**src/rtl/env_pkg.sv**
```systemverilog
// Shared envelope types and gain constants.
package env_pkg;

  localparam int GAIN_W     = 11;
  localparam int GAIN_UNITY = 1024;
  localparam int GAIN_FRAC  = 10;
  localparam int SAMPLE_W   = 18;

  typedef enum logic [2:0] {
    ST_IDLE,
    ST_ATTACK,
    ST_DECAY,
    ST_SUSTAIN,
    ST_RELEASE
  } env_state_e;

  // Returns a - b, but never less than floor_v. Compared one bit wider so
  // floor_v + b cannot wrap.
  function automatic logic [GAIN_W-1:0] sub_floor(
    input logic [GAIN_W-1:0] a,
    input logic [GAIN_W-1:0] b,
    input logic [GAIN_W-1:0] floor_v
  );
    if ({1'b0, a} <= ({1'b0, floor_v} + {1'b0, b})) return floor_v;
    else                                            return a - b;
  endfunction

endpackage

```
**src/rtl/env_gain_gen.sv**
```systemverilog
// ADSR state machine and gain register.
// ENV_EXP_RELEASE_EN selects an exponential release (gain -= max(gain>>RELEASE_SHIFT,1))
// instead of the default linear RELEASE_STEP decrement.
module env_gain_gen
  import env_pkg::*;
#(
  parameter int ATTACK_STEP   = 64,
  parameter int DECAY_STEP    = 8,
  parameter int SUSTAIN_LEVEL = 768,
  parameter int RELEASE_STEP  = 16,
  parameter int RELEASE_SHIFT = 4
) (
  input  logic              clk,
  input  logic              reset,
  input  logic              play_enable,
  input  logic              note_start,
  input  logic              note_release,
  input  logic              sample_in_valid,
  output logic [GAIN_W-1:0] gain,
  output logic              env_active,
  output logic              done
);

  localparam logic [GAIN_W:0]   ATK_W  = (GAIN_W+1)'(ATTACK_STEP);
  localparam logic [GAIN_W-1:0] DEC_W  = GAIN_W'(DECAY_STEP);
  localparam logic [GAIN_W-1:0] SUS_W  = GAIN_W'(SUSTAIN_LEVEL);
  localparam logic [GAIN_W-1:0] UNITY  = GAIN_W'(GAIN_UNITY);

  env_state_e        state;
  logic              rel_evt;
  logic              step;
  logic [GAIN_W:0]   atk_sum;
  logic [GAIN_W-1:0] atk_next;
  logic [GAIN_W-1:0] dec_next;
  logic [GAIN_W-1:0] rel_next;

  // A release only counts as an event when it actually changes state; an
  // ignored release (IDLE/RELEASE) does not suppress that cycle's step.
  assign rel_evt = note_release &&
                   (state == ST_ATTACK || state == ST_DECAY || state == ST_SUSTAIN);
  assign step    = sample_in_valid && play_enable && !note_start && !rel_evt;

  assign atk_sum  = {1'b0, gain} + ATK_W;
  assign atk_next = (atk_sum >= (GAIN_W+1)'(GAIN_UNITY)) ? UNITY : atk_sum[GAIN_W-1:0];
  assign dec_next = sub_floor(gain, DEC_W, SUS_W);

`ifdef ENV_EXP_RELEASE_EN
  localparam int unused_release_step = RELEASE_STEP;
  logic [GAIN_W-1:0] rel_shr;
  logic [GAIN_W-1:0] rel_dec;
  assign rel_shr  = gain >> RELEASE_SHIFT;
  assign rel_dec  = (rel_shr == '0) ? GAIN_W'(1) : rel_shr;
  assign rel_next = sub_floor(gain, rel_dec, '0);
`else
  localparam int unused_release_shift = RELEASE_SHIFT;
  assign rel_next = sub_floor(gain, GAIN_W'(RELEASE_STEP), '0);
`endif

  assign env_active = (state != ST_IDLE);
  assign done       = step && (state == ST_RELEASE) && (rel_next == '0);

  // Envelope FSM: events first, then the per-sample gain step.
  always_ff @(posedge clk) begin
    if (reset) begin
      state <= ST_IDLE;
      gain  <= '0;
    end else if (note_start) begin
      state <= ST_ATTACK;
    end else if (rel_evt) begin
      state <= ST_RELEASE;
    end else if (step) begin
      unique case (state)
        ST_ATTACK: begin
          gain <= atk_next;
          if (atk_next == UNITY) state <= ST_DECAY;
        end
        ST_DECAY: begin
          gain <= dec_next;
          if (dec_next == SUS_W) state <= ST_SUSTAIN;
        end
        ST_SUSTAIN: ;
        ST_RELEASE: begin
          gain <= rel_next;
          if (rel_next == '0) state <= ST_IDLE;
        end
        default: begin
          state <= ST_IDLE;
          gain  <= '0;
        end
      endcase
    end
  end

endmodule

```
**src/rtl/note_envelope.sv**
```systemverilog
// ADSR envelope applied to the note player's sample stream, 1-cycle latency.
// Optional macro ENV_EXP_RELEASE_EN selects exponential release in env_gain_gen.
module note_envelope
  import env_pkg::*;
#(
  parameter int ATTACK_STEP   = 64,
  parameter int DECAY_STEP    = 8,
  parameter int SUSTAIN_LEVEL = 768,
  parameter int RELEASE_STEP  = 16,
  parameter int RELEASE_SHIFT = 4
) (
  input  logic                clk,
  input  logic                reset,
  input  logic                play_enable,
  input  logic                note_start,
  input  logic                note_release,
  input  logic [SAMPLE_W-1:0] sample_in,
  input  logic                sample_in_valid,
  output logic [SAMPLE_W-1:0] sample_out,
  output logic                sample_out_valid,
  output logic                env_active,
  output logic                note_done
);

  localparam int PROD_W = SAMPLE_W + GAIN_W + 1;

  logic [GAIN_W-1:0]        gain;
  logic                     done;
  logic signed [PROD_W-1:0] prod;
  logic [SAMPLE_W-1:0]      scaled;
  logic                     unused_prod;

  env_gain_gen #(
    .ATTACK_STEP  (ATTACK_STEP),
    .DECAY_STEP   (DECAY_STEP),
    .SUSTAIN_LEVEL(SUSTAIN_LEVEL),
    .RELEASE_STEP (RELEASE_STEP),
    .RELEASE_SHIFT(RELEASE_SHIFT)
  ) u_gen (
    .clk            (clk),
    .reset          (reset),
    .play_enable    (play_enable),
    .note_start     (note_start),
    .note_release   (note_release),
    .sample_in_valid(sample_in_valid),
    .gain           (gain),
    .env_active     (env_active),
    .done           (done)
  );

  // Signed 18 x 12 multiply with the pre-step gain; taking bits above the
  // fraction is an arithmetic shift (floor). gain <= unity so the top bits
  // are pure sign extension.
  assign prod        = $signed(sample_in) * $signed({1'b0, gain});
  assign scaled      = prod[GAIN_FRAC +: SAMPLE_W];
  assign unused_prod = ^{prod[PROD_W-1:GAIN_FRAC+SAMPLE_W], prod[GAIN_FRAC-1:0]};

  // Output stage: scaled sample, valid and done pulse aligned on one edge.
  always_ff @(posedge clk) begin
    if (reset) begin
      sample_out       <= '0;
      sample_out_valid <= 1'b0;
      note_done        <= 1'b0;
    end else begin
      sample_out_valid <= sample_in_valid;
      note_done        <= done;
      if (sample_in_valid) sample_out <= scaled;
    end
  end

endmodule
```
**config.mk**
```make
export PLATFORM = ihp-sg13g2
export DESIGN_NAME = note_envelope
export DESIGN_NICKNAME = d
export VERILOG_FILES = /design/src/rtl/env_pkg.sv /design/src/rtl/env_gain_gen.sv /design/src/rtl/note_envelope.sv
export SDC_FILE = /design/constraint.sdc
export NUM_CORES = 1
export LEC_CHECK = 0
export ABC_CLOCK_PERIOD_IN_PS = 3400
export BUFFER_PORTS_ARGS = -buffer_cell sg13g2_buf_2
export CAP_MARGIN = 5
export CORE_MARGIN = 25
export CORE_UTILIZATION = 60
export DETAILED_ROUTE_END_ITERATION = 12
export PLACE_DENSITY = 0.91
export SYNTH_ARGS = -nofsm -noshare
export SYNTH_HDL_FRONTEND = slang
export SYNTH_SLANG_ARGS = --single-unit
```
**constraint.sdc**
```tcl
create_clock -name clk -period 3.4 [get_ports clk]
set_clock_uncertainty 0.1 [all_clocks]
set_input_delay 0.34 -clock clk [delete_from_list [all_inputs] [get_ports clk]]
set_output_delay 0.34 -clock clk [all_outputs]
set_load 0.005 [all_outputs]
```
After elaboration in Yosys (flattened, before gate mapping)
Cells that the tools add are included.

Bits in registers: 34. Word-level logic and storage cells: 65.

Add/sub/neg operators: 3. $mul: 1. $lt $le $gt $ge: 3. Equality and inequality tests: 17. Multiplexer cells: 11. Bitwise operators: 3. Reductions and logical operators: 20.

Operators by type and width (number): $pmux W11 S4 (1); $mux W11 (3); $mul A18 B12 Y28 (1); $mux W3 (5); $reduce_and A5 Y1 (3); $add A11 B7 Y12 const B (1); $ge A12 B11 Y1 const B (1); $ne A3 B2 Y1 const B (4); $ne A4 B3 Y1 const B (3); $pmux W3 S4 (1); $eq A11 B10 Y1 const B (1); $eq A11 B11 Y1 const B (1); $le A11 B10 Y1 const B (1); $le A11 B5 Y1 const B (1); $logic_not A11 Y1 (1); $sub A11 B4 Y11 const B (1); $sub A11 B5 Y11 const B (1); $eq A3 B2 Y1 const B (2); $logic_and A1 B1 Y1 (6); $ne A2 B2 Y1 const B (3); $reduce_bool A3 Y1 (2); $reduce_and A4 Y1 (1); $eq A3 B1 Y1 const B (1); $eq A3 B3 Y1 const B (1); other kinds (8) (12).

Longest topological paths before layout
Gate-level depths: netlist of the first run.

Word-level depth: 9. Depth in mapped cells: 30. Mapped depth without buffers: 23.

By module
A second synthesis of the first run with hierarchy kept.

Cell total of the unflattened synthesis: 1963. Area, all modules: 21224.7 um^2.

By module, submodules not included: note_envelope (times used 1, cells an instance 1813, area each 19178.2 um^2); env_gain_gen (times used 1, cells an instance 150, area each 2046.5 um^2).

Worst setup path after synthesis of the first run
No wires, ideal clock.

Path kind: input port to flip-flop. Start point: input sample_in[6]. End point: register sample_out[17]. Library setup time: 0.126 ns. Arrival: 3.250 ns. Required time: 3.174 ns. Setup slack: -0.077 ns. Stages on the path: 27. Path buffers: 4. Path through: buf_8 -> buf_8 -> a22oi_1 -> o21ai_1 -> xnor2_1 -> xnor2_1 -> xor2_1 -> xor2_1 -> and3_1 -> buf_8 -> o21ai_1 -> a221oi_1 -> nand2_2 -> xnor2_1 -> nor3_2 -> nand3_1 -> o21ai_1 -> nor2b_2 -> o21ai_1 -> buf_4 -> a221oi_1 -> o21ai_1 -> a21oi_2 -> o21ai_1 -> and3_1 -> o21ai_1 -> a21oi_2.

Longest elaborated chain between the ends: 1.

Ends and longest elaborated chain: start, declared (RTL line note_envelope.sv:17) `input logic [SAMPLE_W-1:0] sample_in,`; $mul A18 B12 Y28 (RTL line note_envelope.sv:54) `assign prod = $signed(sample_in) * $signed({1'b0, gain});`; end signal, assigned (RTL line note_envelope.sv:67) `if (sample_in_valid) sample_out <= scaled;`; end, declared (RTL line note_envelope.sv:19) `output logic [SAMPLE_W-1:0] sample_out,`.

Every way passes these cells. A chain may end at the register's enable or synchronous reset.

Worst setup path in the final report of the first run
Start point: input sample_in[4]. End point: register sample_out[16].

Same word-level chain as after synthesis.

==> flow_metrics.py, run 1 <==
metrics = {
    "power_and_ir_drop": {
        "clock_network_power_share": 0.288,
        "powerDensity_nw_per_um2": 51.7,
        "totalPowerFinal_mw": 1.23,
        "max-vdd-ir-drop_mv": 2.85,
        "power.share.sequential": 0.453,
        "internal_power_mw": 0.873,
        "power_leakage_nw": 700,
        "power.switching_mw": 0.354,
        "share_comb_of_total_power": 0.259,
        "p_sw_frac": 0.288,
    },
    "detailed_routing": {
        "via_per_inst": 7.09,
        "drc": 0,
        "route.final.wire_length_um": 68200,
        "wl_per_cell_um": 28.7,
        "via_count": 16900,
        "detail_route.iter0.violations": 2173,
        "drt_pass_1_iters": 5,
        "postRouteAntennaNets": 0,
    },
    "cells_and_area": {
        "layout.filler_cells": 1277,
        "area_growth_pct": 22.5,
        "design.final.nets": 2400,
        "num_antenna_cells": 0,
        "drive_above_1_share": 0.0811,
    },
    "worst_hold_path": {
        "hold_path.startpoint": "sample_out[2]",
        "timing.hold.worst.class": "flop to flop",
        "worst_hold_path.num_cells": 2,
        "min_to": "sample_out[2]",
    },
    "yosys": {
        "most_numerous_cell_in_the_yosys_netlist": "nand2_1",
        "yosysTopAreaCellShare": 0.183,
        "synthTopCellsByArea": "xnor2_1 (18%), nand2_1 (12%), o21ai_1 (9.6%)",
        "netlist-cell-type-count": 35,
        "yosys_warnings": 1,
        "synth_area_per_cell_um2": 10.8,
        "synth_ff_type": "dfrbpq_1",
        "post_synth_most_frequent_cells": "nand2_1 (311), xnor2_1 (244), o21ai_1 (206)",
        "syn-instance-count": 1792,
        "synth-seq-cells": 34,
        "ys_seq_area_frac": 0.0859,
        "synth_top_area_cell": "xnor2_1",
        "netlist_area_um2": 19400,
    },
    "worst_setup_path": {
        "path_max_fanout": 8,
        "worstPathRequired_ps": 3340,
        "worstPathArrival_ps": 4390,
        "critPathCaptureType": "flop",
        "setup.reg_to_reg.worst_slack_ps": -1030,
        "regToRegStartpoint": "u_gen.gain[8]",
        "worstRegToRegCells": 27,
        "worst-setup-path-type": "input port to flop",
        "critical_path.reg2reg.endpoint": "sample_out[16]",
        "timing.critical_path.from_type": "input port",
    },
    "die": {
        "die_area_um2": 52800,
        "chipWidth_um": 230,
        "tap_cells": 0,
        "core-area_um2": 31800,
        "fp.dieH_um": 230,
        "core_rows": 47,
        "starting_density_of_the_core": 0.609,
        "design.portCount": 45,
    },
    "place": {
        "place.gp.congestion": 0.494,
        "detailedPlacementHpwl_um": 42900,
        "port_buffers": 44,
    },
    "clocking": {
        "htree_num_levels": 3,
        "cts_hold_buffers": 0,
        "tritoncts": "built",
        "path_clk_slew_ps": 40,
        "cts_root_buffer": "buf_8",
        "cts_made_buffers": 9,
        "clock_sinks": 34,
        "clk-insertion-delay-late_ps": 180,
        "clk_path_buf_depth": 2,
    },
    "global_routing": {
        "grt.overflow.total": 0,
        "grt_pass1_wl_um": 90900,
        "groute.usage.overall": 0.144,
        "vias_in_the_first_global_route": 14000,
        "largest_net_degree_at_the_start_of_global_routing": 9,
        "initial_antenna_violation_count": 0,
    },
    "timing": {
        "maxSlewViolCount": 0,
        "achievable-frequency_mhz": 225,
        "timing_hold_violations_final": 0,
        "period_share": 1.31,
        "grt_setup_unrepaired": "yes",
        "max_slew_margin_vs_limit": 0.856,
        "drv_fanout": 0,
        "worst_slew_pin_slew_ps": 360,
        "finalSetupViolCount": 14,
        "post-route-worst-setup-slack_ps": -1050,
        "period_needed_ps": 4450,
        "setup_total_negative_slack_ps": -10330,
    },
    "outcome": {
        "outcome": "complete, but fails checks",
        "failed_checks": "negative setup slack",
    },
    "run": {
        "maxCapViolCount": 0,
    },
}
-- power by group through the flow --
| stage | sequential [mW] | combinational, mW | clock, mW |
|---|---|---|---|
| floorplan | 0.558 | 0.189 | 0 |
| global placement | 0.560 | 0.246 | 0 |
| CTS | 0.556 | 0.277 | 0.338 |
| detailed placement | 0.560 | 0.263 | 0 |
| finish | 0.556 | 0.317 | 0.354 |
| global route | 0.557 | 0.333 | 0.364 |
-- placed cells by master (no fill, tap or decap), types with 11 or more instances in the layout --
| cell type | n |
|---|---|
| a21o_1 | 22 |
| a21oi_1 | 113 |
| a21oi_2 | 19 |
| a221oi_1 | 22 |
| a22oi_1 | 53 |
| and2_1 | 55 |
| buf_1 | 564 |
| buf_2 | 103 |
| buf_8 | 32 |
| dfrbpq_1 | 28 |
| inv_1 | 52 |
| nand2_1 | 306 |
| nand2b_1 | 60 |
| nand3_1 | 20 |
| nand3b_1 | 11 |
| nand4_1 | 26 |
| nor2_1 | 160 |
| nor2b_1 | 37 |
| nor3_1 | 34 |
| o21ai_1 | 206 |
| or2_1 | 46 |
| tiehi | 34 |
| xnor2_1 | 244 |
| xor2_1 | 75 |
-- worst max path at each step --
stage	from	endpoint	slack (ps)	cells after the start
6_report	sample_in[4]	sample_out[16]	-1050	28
5_1_grt	u_gen.gain[8]	sample_out[16]	-1080	28
4_1_cts	u_gen.gain[7]	sample_out[17]	-300	25
3_5_place_dp	sample_in[4]	sample_out[17]	-510	26
3_3_place_gp	sample_in[3]	sample_out[17]	-240	25
2_1_floorplan	sample_in[6]	sample_out[17]	-70	27
-- timing repair --
item                       in CTS  in global routing
setup buffers                  75                 37
resized for setup              28                 36
gates cloned                    0                  0
setup endpoints to repair      10                 13
pin swaps                      67                 78
-- final cells by class --
| class | instances | area [µm²] | share of cell area |
|---|---|---|---|
| multi-input combinational | 1555 | 15700 | 0.660 |
| timing repair buffer | 696 | 5660 | 0.238 |
| sequential | 34 | 1680 | 0.0706 |
| inverter | 46 | 250 | 0.0105 |
| tie | 34 | 247 | 0.0104 |
| clock buffer | 9 | 212 | 0.00894 |
| clock inverter | 6 | 32.7 | 0.00137 |
-- state kept, by name (all words and copies together) (netlist names) --
register and cells:
note_done 1, sample_out 18, sample_out_valid 1, u_gen.gain 11, u_gen.state 3
-- per-stage QoR --
stage / utilization / std cells / instance area, µm² / setup WS [ps] / hold slack [ps]
2_1_floorplan: - / 1825 / 19700 / -70.7 / 194
3_3_place_gp: 0.706 / 2266 / 22500 / -235 / 201
3_5_place_dp: 0.706 / 2266 / 22500 / -513 / 205
4_1_cts: 0.734 / 2354 / 23300 / -300 / 219
5_1_grt: 0.747 / 2380 / 23800 / -1080 / 238
6_report: 0.747 / 2380 / 23800 / -1050 / 225
-- worst max-delay path, cell delays in order --
cell	delay, ps
buf_2	110
buf_1	100
buf_2	130
a22oi_1	110
o21ai_1	180
buf_1	150
nand2_1	140
o21ai_1	170
xnor2_1	270
xor2_1	190
xnor2_1	130
buf_1	110
o21ai_1	120
nand2_1	160
and2_1	150
nor2b_2	80
nand3_1	160
o21ai_1	220
nor2b_2	200
o21ai_1	130
a221oi_1	280
o21ai_1	190
a21oi_2	120
buf_1	100
nor2_2	40
xor2_1	100
a21oi_1	90
nor2_1	110
-- metal layers --
layer   GRT usage  vias up  wire [µm]
Metal5          0        -        507
Metal4     0.0616      144      19100
Metal3      0.167     2414      22100
Metal2      0.380     7230      26500
Metal1          -     7080          -
-- logic make-up after synthesis --
group           Yosys count  synth area share
simple gates            799             0.340
compound gates          436             0.221
xor+xnor                319             0.239
buf+inv                 202             0.113
flops                    34            0.0859
mux                       1          0.000936
other cells               1          0.000374
(Power assumes the default switching activity.)
==> run 2, diff against run 1 <==
--- a/config.mk
+++ b/config.mk
@@ -6,10 +6,11 @@
 export NUM_CORES = 1
 export LEC_CHECK = 0
 export ABC_CLOCK_PERIOD_IN_PS = 3400
-export BUFFER_PORTS_ARGS = -buffer_cell sg13g2_buf_2
+export BUFFER_PORTS_ARGS = -buffer_cell sg13g2_buf_4
 export CAP_MARGIN = 5
 export CORE_MARGIN = 25
 export CORE_UTILIZATION = 60
+export CTS_BUF_LIST = sg13g2_buf_4 sg13g2_buf_8
 export DETAILED_ROUTE_END_ITERATION = 12
 export PLACE_DENSITY = 0.91
 export SYNTH_ARGS = -nofsm -noshare
==> run 2 against run 1 <==
Compared with the run above:
- the flow still finishes with violations (negative setup slack)
- hold slack lost 2.0 ps
- die area is the same
- utilization grew 0.50 points
- global-route usage shrank 0.16 points
- sequential power is essentially flat
- clock power shrank 3%
- register-to-register slack gained 340 ps
- final cell count shrank 0.97%
- fmax grew 8.2%
- highest routed layer unchanged
==> flow_metrics.py, run 2 (synthesized netlist as in run 1, its figures left out) <==
metrics = {
    "cells_and_area": {
        "design.final.nets": 2377,
        "top_register": "sample_out",
        "final_area_um2": 23900,
        "largest_register_ffs": 18,
        "num_antenna_cells": 0,
        "area_growth_pct": 23.4,
        "largestRegisters": "sample_out: 18 flops, u_gen.gain: 11 flops, u_gen.state: 3 flops",
        "layout_common_cells": "buf_1 (539), nand2_1 (303), xnor2_1 (244), o21ai_1 (206), nor2_1 (152)",
        "layout.cells.most_common": "buf_1",
        "finalCoreUtilization": 0.752,
        "drive_above_1_share": 0.0887,
    },
    "clocking": {
        "clock_sinks": 34,
        "cts_root_buffer": "buf_8",
        "clk_path_buf_depth": 2,
        "cts_made_buffers": 9,
        "htree_num_levels": 3,
        "path_clk_slew_ps": 30,
        "tritoncts": "built",
        "cts_hold_buffers": 0,
        "clk-insertion-delay-late_ps": 180,
    },
    "power_and_ir_drop": {
        "power.switching_mw": 0.335,
        "p_sw_frac": 0.276,
        "max-vdd-ir-drop_mv": 2.08,
        "power_leakage_nw": 690,
        "power.share.sequential": 0.458,
        "share_comb_of_total_power": 0.261,
        "totalPowerFinal_mw": 1.21,
        "clock_network_power_share": 0.281,
        "powerDensity_nw_per_um2": 50.8,
        "internal_power_mw": 0.879,
    },
    "global_routing": {
        "groute.usage.overall": 0.143,
        "grt_pass1_wl_um": 89700,
        "largest_net_degree_at_the_start_of_global_routing": 9,
        "vias_in_the_first_global_route": 13700,
        "initial_antenna_violation_count": 0,
        "grt.overflow.total": 0,
    },
    "detailed_routing": {
        "highest_layer": "Metal5",
        "postRouteAntennaNets": 0,
        "route.final.wire_length_um": 63500,
        "total_routed_wire_length_on_the_metal2_layer_um": 27100,
        "route.metal3.wl_um": 20600,
        "routed-wl-metal4_um": 15600,
        "via_count": 16200,
        "wl_per_cell_um": 26.9,
        "drt_pass_1_iters": 5,
        "via_per_inst": 6.88,
        "drc": 0,
        "detail_route.iter0.violations": 1945,
    },
    "worst_setup_path": {
        "timing.critical_path.from_type": "input port",
        "setup.reg_to_reg.worst_slack_ps": -690,
        "worstPathArrival_ps": 4060,
        "critical_path.reg2reg.endpoint": "sample_out[15]",
        "critPathCaptureType": "flop",
        "worstPathRequired_ps": 3360,
        "worstRegToRegCells": 31,
        "path_max_fanout": 7,
        "crit_path_top_delay_cell": "xnor2_1",
        "cp_slowest_stage_delay_ps": 280,
        "worst-setup-path-type": "input port to flop",
        "critical_path.most_common_cell": "o21ai_1",
        "regToRegStartpoint": "u_gen.gain[7]",
    },
    "timing": {
        "drv_fanout": 0,
        "maxSlewViolCount": 0,
        "timing_hold_violations_final": 0,
        "grt_setup_unrepaired": "yes",
        "max_slew_margin_vs_limit": 0.832,
        "period_share": 1.21,
        "setup_total_negative_slack_ps": -6290,
        "worst_slew_pin_slew_ps": 422,
        "post-route-worst-setup-slack_ps": -710,
        "finalSetupViolCount": 14,
        "period_needed_ps": 4110,
        "achievable-frequency_mhz": 243,
    },
    "place": {
        "port_buffers": 44,
        "dpl-instance-area_um2": 22600,
        "detailedPlacementHpwl_um": 41900,
        "dp_slack_ps": -566,
        "place.gp.congestion": 0.496,
    },
    "die": {
        "core_rows": 47,
        "tap_cells": 0,
        "starting_density_of_the_core": 0.609,
        "design.portCount": 45,
        "core-area_um2": 31800,
        "chipWidth_um": 230,
        "die_area_um2": 52800,
        "fp.dieH_um": 230,
    },
    "outcome": {
        "failed_checks": "negative setup slack",
        "outcome": "complete, but fails checks",
    },
    "worst_hold_path": {
        "hold_path.startpoint": "sample_out[17]",
        "min_to": "sample_out[17]",
        "worst_hold_path.num_cells": 2,
        "timing.hold.worst.class": "flop to flop",
    },
    "run": {
        "maxCapViolCount": 0,
    },
}
## run 2: changes by cell type in the layout (fill, tap and decap cells not counted), sizes merged
cell / delta
buf: -23
## run 2: layer usage
metal   vias to the layer above  GRT usage
Metal2                     7081      0.384
Metal1                     7023          -
Metal4                       72     0.0579
Metal3                     2044      0.161
Metal5                        -          0
## run 2: power groups by stage
stage / combinational [mW] / sequential [mW] / clock (mW)
floorplan: 0.189 / 0.558 / 0
global placement: 0.259 / 0.560 / 0
detailed placement: 0.275 / 0.560 / 0
CTS: 0.284 / 0.556 / 0.330
global route: 0.335 / 0.557 / 0.356
finish: 0.317 / 0.557 / 0.342
## run 2: area by class of cell
type | instances | area (µm²)
multi-input cells | 1555 | 15700
inverters | 46 | 250
tie cells | 34 | 247
fillers | 1317 | 7900
clock inverters | 6 | 32.7
flip-flops and latches | 34 | 1680
clock buffers | 9 | 212
repair buffers | 673 | 5770
## run 2: worst max-delay path by stage
stage | start | depth (start not counted) | end | slack [ps]
after floorplan | sample_in[6] | 27 | sample_out[17] | -70
after detailed placement | sample_in[4] | 25 | sample_out[13] | -570
final | sample_in[4] | 29 | sample_out[15] | -710
after global routing | u_gen.gain[5] | 29 | sample_out[14] | -840
after global placement | sample_in[4] | 25 | sample_out[17] | -240
after CTS | u_gen.gain[8] | 25 | sample_out[17] | -250
## run 2: metrics by stage
| stage | instances | hold WS [ps] |
|---|---|---|
| 4_1_cts | 2318 | 215 |
| 3_5_place_dp | 2249 | 209 |
| 5_1_grt | 2357 | 207 |
| 3_3_place_gp | 2249 | 206 |
| 2_1_floorplan | 1825 | 194 |
| 6_report | 2357 | 223 |
## run 2: repair_timing
item,CTS,global route
gates cloned,0,0
endpoints found under the hold margin,0,0
resized for setup,42,44
endpoints found under the setup margin,10,14
setup buffers,55,41
pin swaps,62,69
## run 2: critical path: cells and delay by family
family                 cells  cell delay, ps
AO/OA/AOI/OAI              8            1120
XOR/XNOR                   5             980
AND/OR/NAND/NOR            9             890
buffers and inverters      7             750
==> run 3, diff against run 2 <==
--- a/config.mk
+++ b/config.mk
@@ -9,10 +9,10 @@
 export BUFFER_PORTS_ARGS = -buffer_cell sg13g2_buf_4
 export CAP_MARGIN = 5
 export CORE_MARGIN = 25
-export CORE_UTILIZATION = 60
+export CORE_UTILIZATION = 55
 export CTS_BUF_LIST = sg13g2_buf_4 sg13g2_buf_8
 export DETAILED_ROUTE_END_ITERATION = 12
-export PLACE_DENSITY = 0.91
+export PLACE_DENSITY = 0.85
 export SYNTH_ARGS = -nofsm -noshare
 export SYNTH_HDL_FRONTEND = slang
 export SYNTH_SLANG_ARGS = --single-unit
==> run 3 against run 2 <==
Compared with the run above:
- the run still ends with negative setup slack unresolved
- global-route usage fell by 2.9 points
- via count down 6.4%
- clock power shrank 3%
- highest routed layer unchanged
==> flow_metrics.py, run 3 (synthesized netlist as in run 1, its figures left out) <==
metrics = {
    "outcome": {
        "outcome": "complete, but fails checks",
        "failed_checks": "negative setup slack",
    },
    "worst_setup_path": {
        "worstRegToRegCells": 28,
        "worst-setup-path-type": "flop to flop",
        "crit_buf_inv": 5,
        "regToRegStartpoint": "u_gen.gain[3]",
        "worstPathRequired_ps": 3350,
        "path_max_fanout": 6,
        "critPathCaptureType": "flop",
        "setup.reg_to_reg.worst_slack_ps": -810,
        "worstPathArrival_ps": 4170,
        "cp_slowest_stage_delay_ps": 270,
        "cpLargestDelayFamily": "compound AO/OA/AOI/OAI gates",
        "critical_path.reg2reg.endpoint": "sample_out[17]",
        "timing.critical_path.from_type": "flop",
        "crit_path_top_delay_cell": "or4_1",
        "critical_path.most_common_cell": "o21ai_1",
    },
    "detailed_routing": {
        "routed-wl-metal4_um": 10600,
        "detail_route.iter0.violations": 1801,
        "via_count": 15200,
        "drc": 0,
        "postRouteAntennaNets": 0,
        "wl_per_cell_um": 23.5,
        "route.metal3.wl_um": 19000,
        "total_routed_wire_length_on_the_metal2_layer_um": 26200,
        "drt_pass_1_iters": 5,
        "route.final.wire_length_um": 55900,
        "via_per_inst": 6.39,
    },
    "timing": {
        "period_needed_ps": 4210,
        "worst_slew_pin_slew_ps": 367,
        "timing_hold_violations_final": 0,
        "finalSetupViolCount": 16,
        "max_slew_margin_vs_limit": 0.854,
        "achievable-frequency_mhz": 237,
        "grt_setup_unrepaired": "yes",
        "maxSlewViolCount": 0,
        "worst_hold_slack_ps": 212,
        "period_share": 1.24,
        "drv_fanout": 0,
        "setup_total_negative_slack_ps": -9050,
        "post-route-worst-setup-slack_ps": -814,
    },
    "cells_and_area": {
        "largestRegisters": "sample_out: 18 flops, u_gen.gain: 11 flops, u_gen.state: 3 flops",
        "multi_input_area_um2": 15700,
        "layout.filler_cells": 1639,
        "seq_area_um2": 1680,
        "num_antenna_cells": 0,
        "design.final.nets": 2396,
        "top_register": "sample_out",
        "layout_common_cells": "buf_1 (547), nand2_1 (302), xnor2_1 (244), o21ai_1 (206), nor2_1 (157)",
        "area_growth_pct": 24.4,
        "layout.cells.most_common": "buf_1",
        "final_area_um2": 24100,
        "largest_register_ffs": 18,
        "finalCoreUtilization": 0.696,
        "final_instance_count_without_filler_cells": 2376,
        "drive_above_1_share": 0.0892,
    },
    "worst_hold_path": {
        "timing.hold.worst.class": "flop to flop",
        "worst_hold_path.num_cells": 2,
        "hold_path.startpoint": "sample_out[17]",
        "min_to": "sample_out[17]",
    },
    "power_and_ir_drop": {
        "totalPowerFinal_mw": 1.19,
        "powerDensity_nw_per_um2": 49.4,
        "max-vdd-ir-drop_mv": 3.45,
        "power_leakage_nw": 837,
    },
    "place": {
        "dp_slack_ps": -432,
        "dpl.cell_count": 2238,
        "detailedPlacementHpwl_um": 38500,
        "place.gp.congestion": 0.497,
        "port_buffers": 44,
        "dpl-instance-area_um2": 22600,
    },
    "global_routing": {
        "vias_in_the_first_global_route": 12900,
        "largest_net_degree_at_the_start_of_global_routing": 9,
        "grt_pass1_wl_um": 80300,
        "initial_antenna_violation_count": 0,
        "groute.usage.overall": 0.113,
        "grt.overflow.total": 0,
    },
    "clocking": {
        "tritoncts": "built",
        "clk-insertion-delay-late_ps": 180,
        "path_clk_slew_ps": 30,
        "clk_path_buf_depth": 2,
        "cts_hold_buffers": 0,
        "cts_root_buffer": "buf_8",
        "htree_num_levels": 3,
        "cts_made_buffers": 9,
        "clock_sinks": 34,
    },
    "die": {
        "design.portCount": 45,
        "core-area_um2": 34700,
        "chipWidth_um": 238,
        "tap_cells": 0,
        "die_area_um2": 56500,
        "core_rows": 49,
        "starting_density_of_the_core": 0.559,
        "fp.dieH_um": 238,
    },
    "run": {
        "maxCapViolCount": 0,
    },
}
[run 3: worst register-to-register path, delay by kind of cell, from the launching register on]
| kind | cells | stage delay, ps |
|---|---|---|
| buffers and inverters | 5 | 580 |
| AND/OR/NAND/NOR | 9 | 1070 |
| XOR/XNOR | 3 | 580 |
| AO/OA/AOI/OAI | 11 | 1520 |
| flip-flops | 1 | 230 |
[run 3: layer usage]
| metal | GRT usage | part of all wire | vias up |
|---|---|---|---|
| Metal5 | 0 | 0.0021 | - |
| Metal4 | 0.0233 | 0.19 | 31 |
| Metal3 | 0.139 | 0.34 | 1449 |
| Metal2 | 0.313 | 0.47 | 6632 |
| Metal1 | - | - | 7075 |
[run 3: timing repair]
action / in CTS / in global routing
resized for setup: 46 / 52
endpoints found under the hold margin: 0 / 0
setup buffers: 125 / 41
endpoints found under the setup margin: 11 / 16
pin swaps: 102 / 84
[run 3: worst max path at each step]
stage	from	to	slack, ps	cells after the start
finish	u_gen.gain[3]	sample_out[17]	-810	28
global route	u_gen.gain[3]	sample_out[17]	-1020	29
floorplan	sample_in[6]	sample_out[17]	-70	27
global placement	sample_in[3]	sample_out[17]	-240	26
CTS	u_gen.gain[5]	sample_out[17]	-130	25
detailed placement	sample_in[5]	sample_out[17]	-430	26
[run 3: area by class of cell]
| type | count | area share |
|---|---|---|
| inverter | 46 | 0.0104 |
| sequential | 34 | 0.0695 |
| tie | 34 | 0.0102 |
| clock buffer | 9 | 0.00880 |
| clock inverter | 6 | 0.00135 |
| timing repair buffer | 692 | 0.249 |
| multi-input combinational | 1555 | 0.651 |
[run 3: power breakdown]
part | total [mW] | internal [mW] | switching [mW]
Clock | 0.333 | 0.200 | 0.133
Combinational | 0.303 | 0.129 | 0.174
Sequential | 0.556 | 0.551 | 0.00445
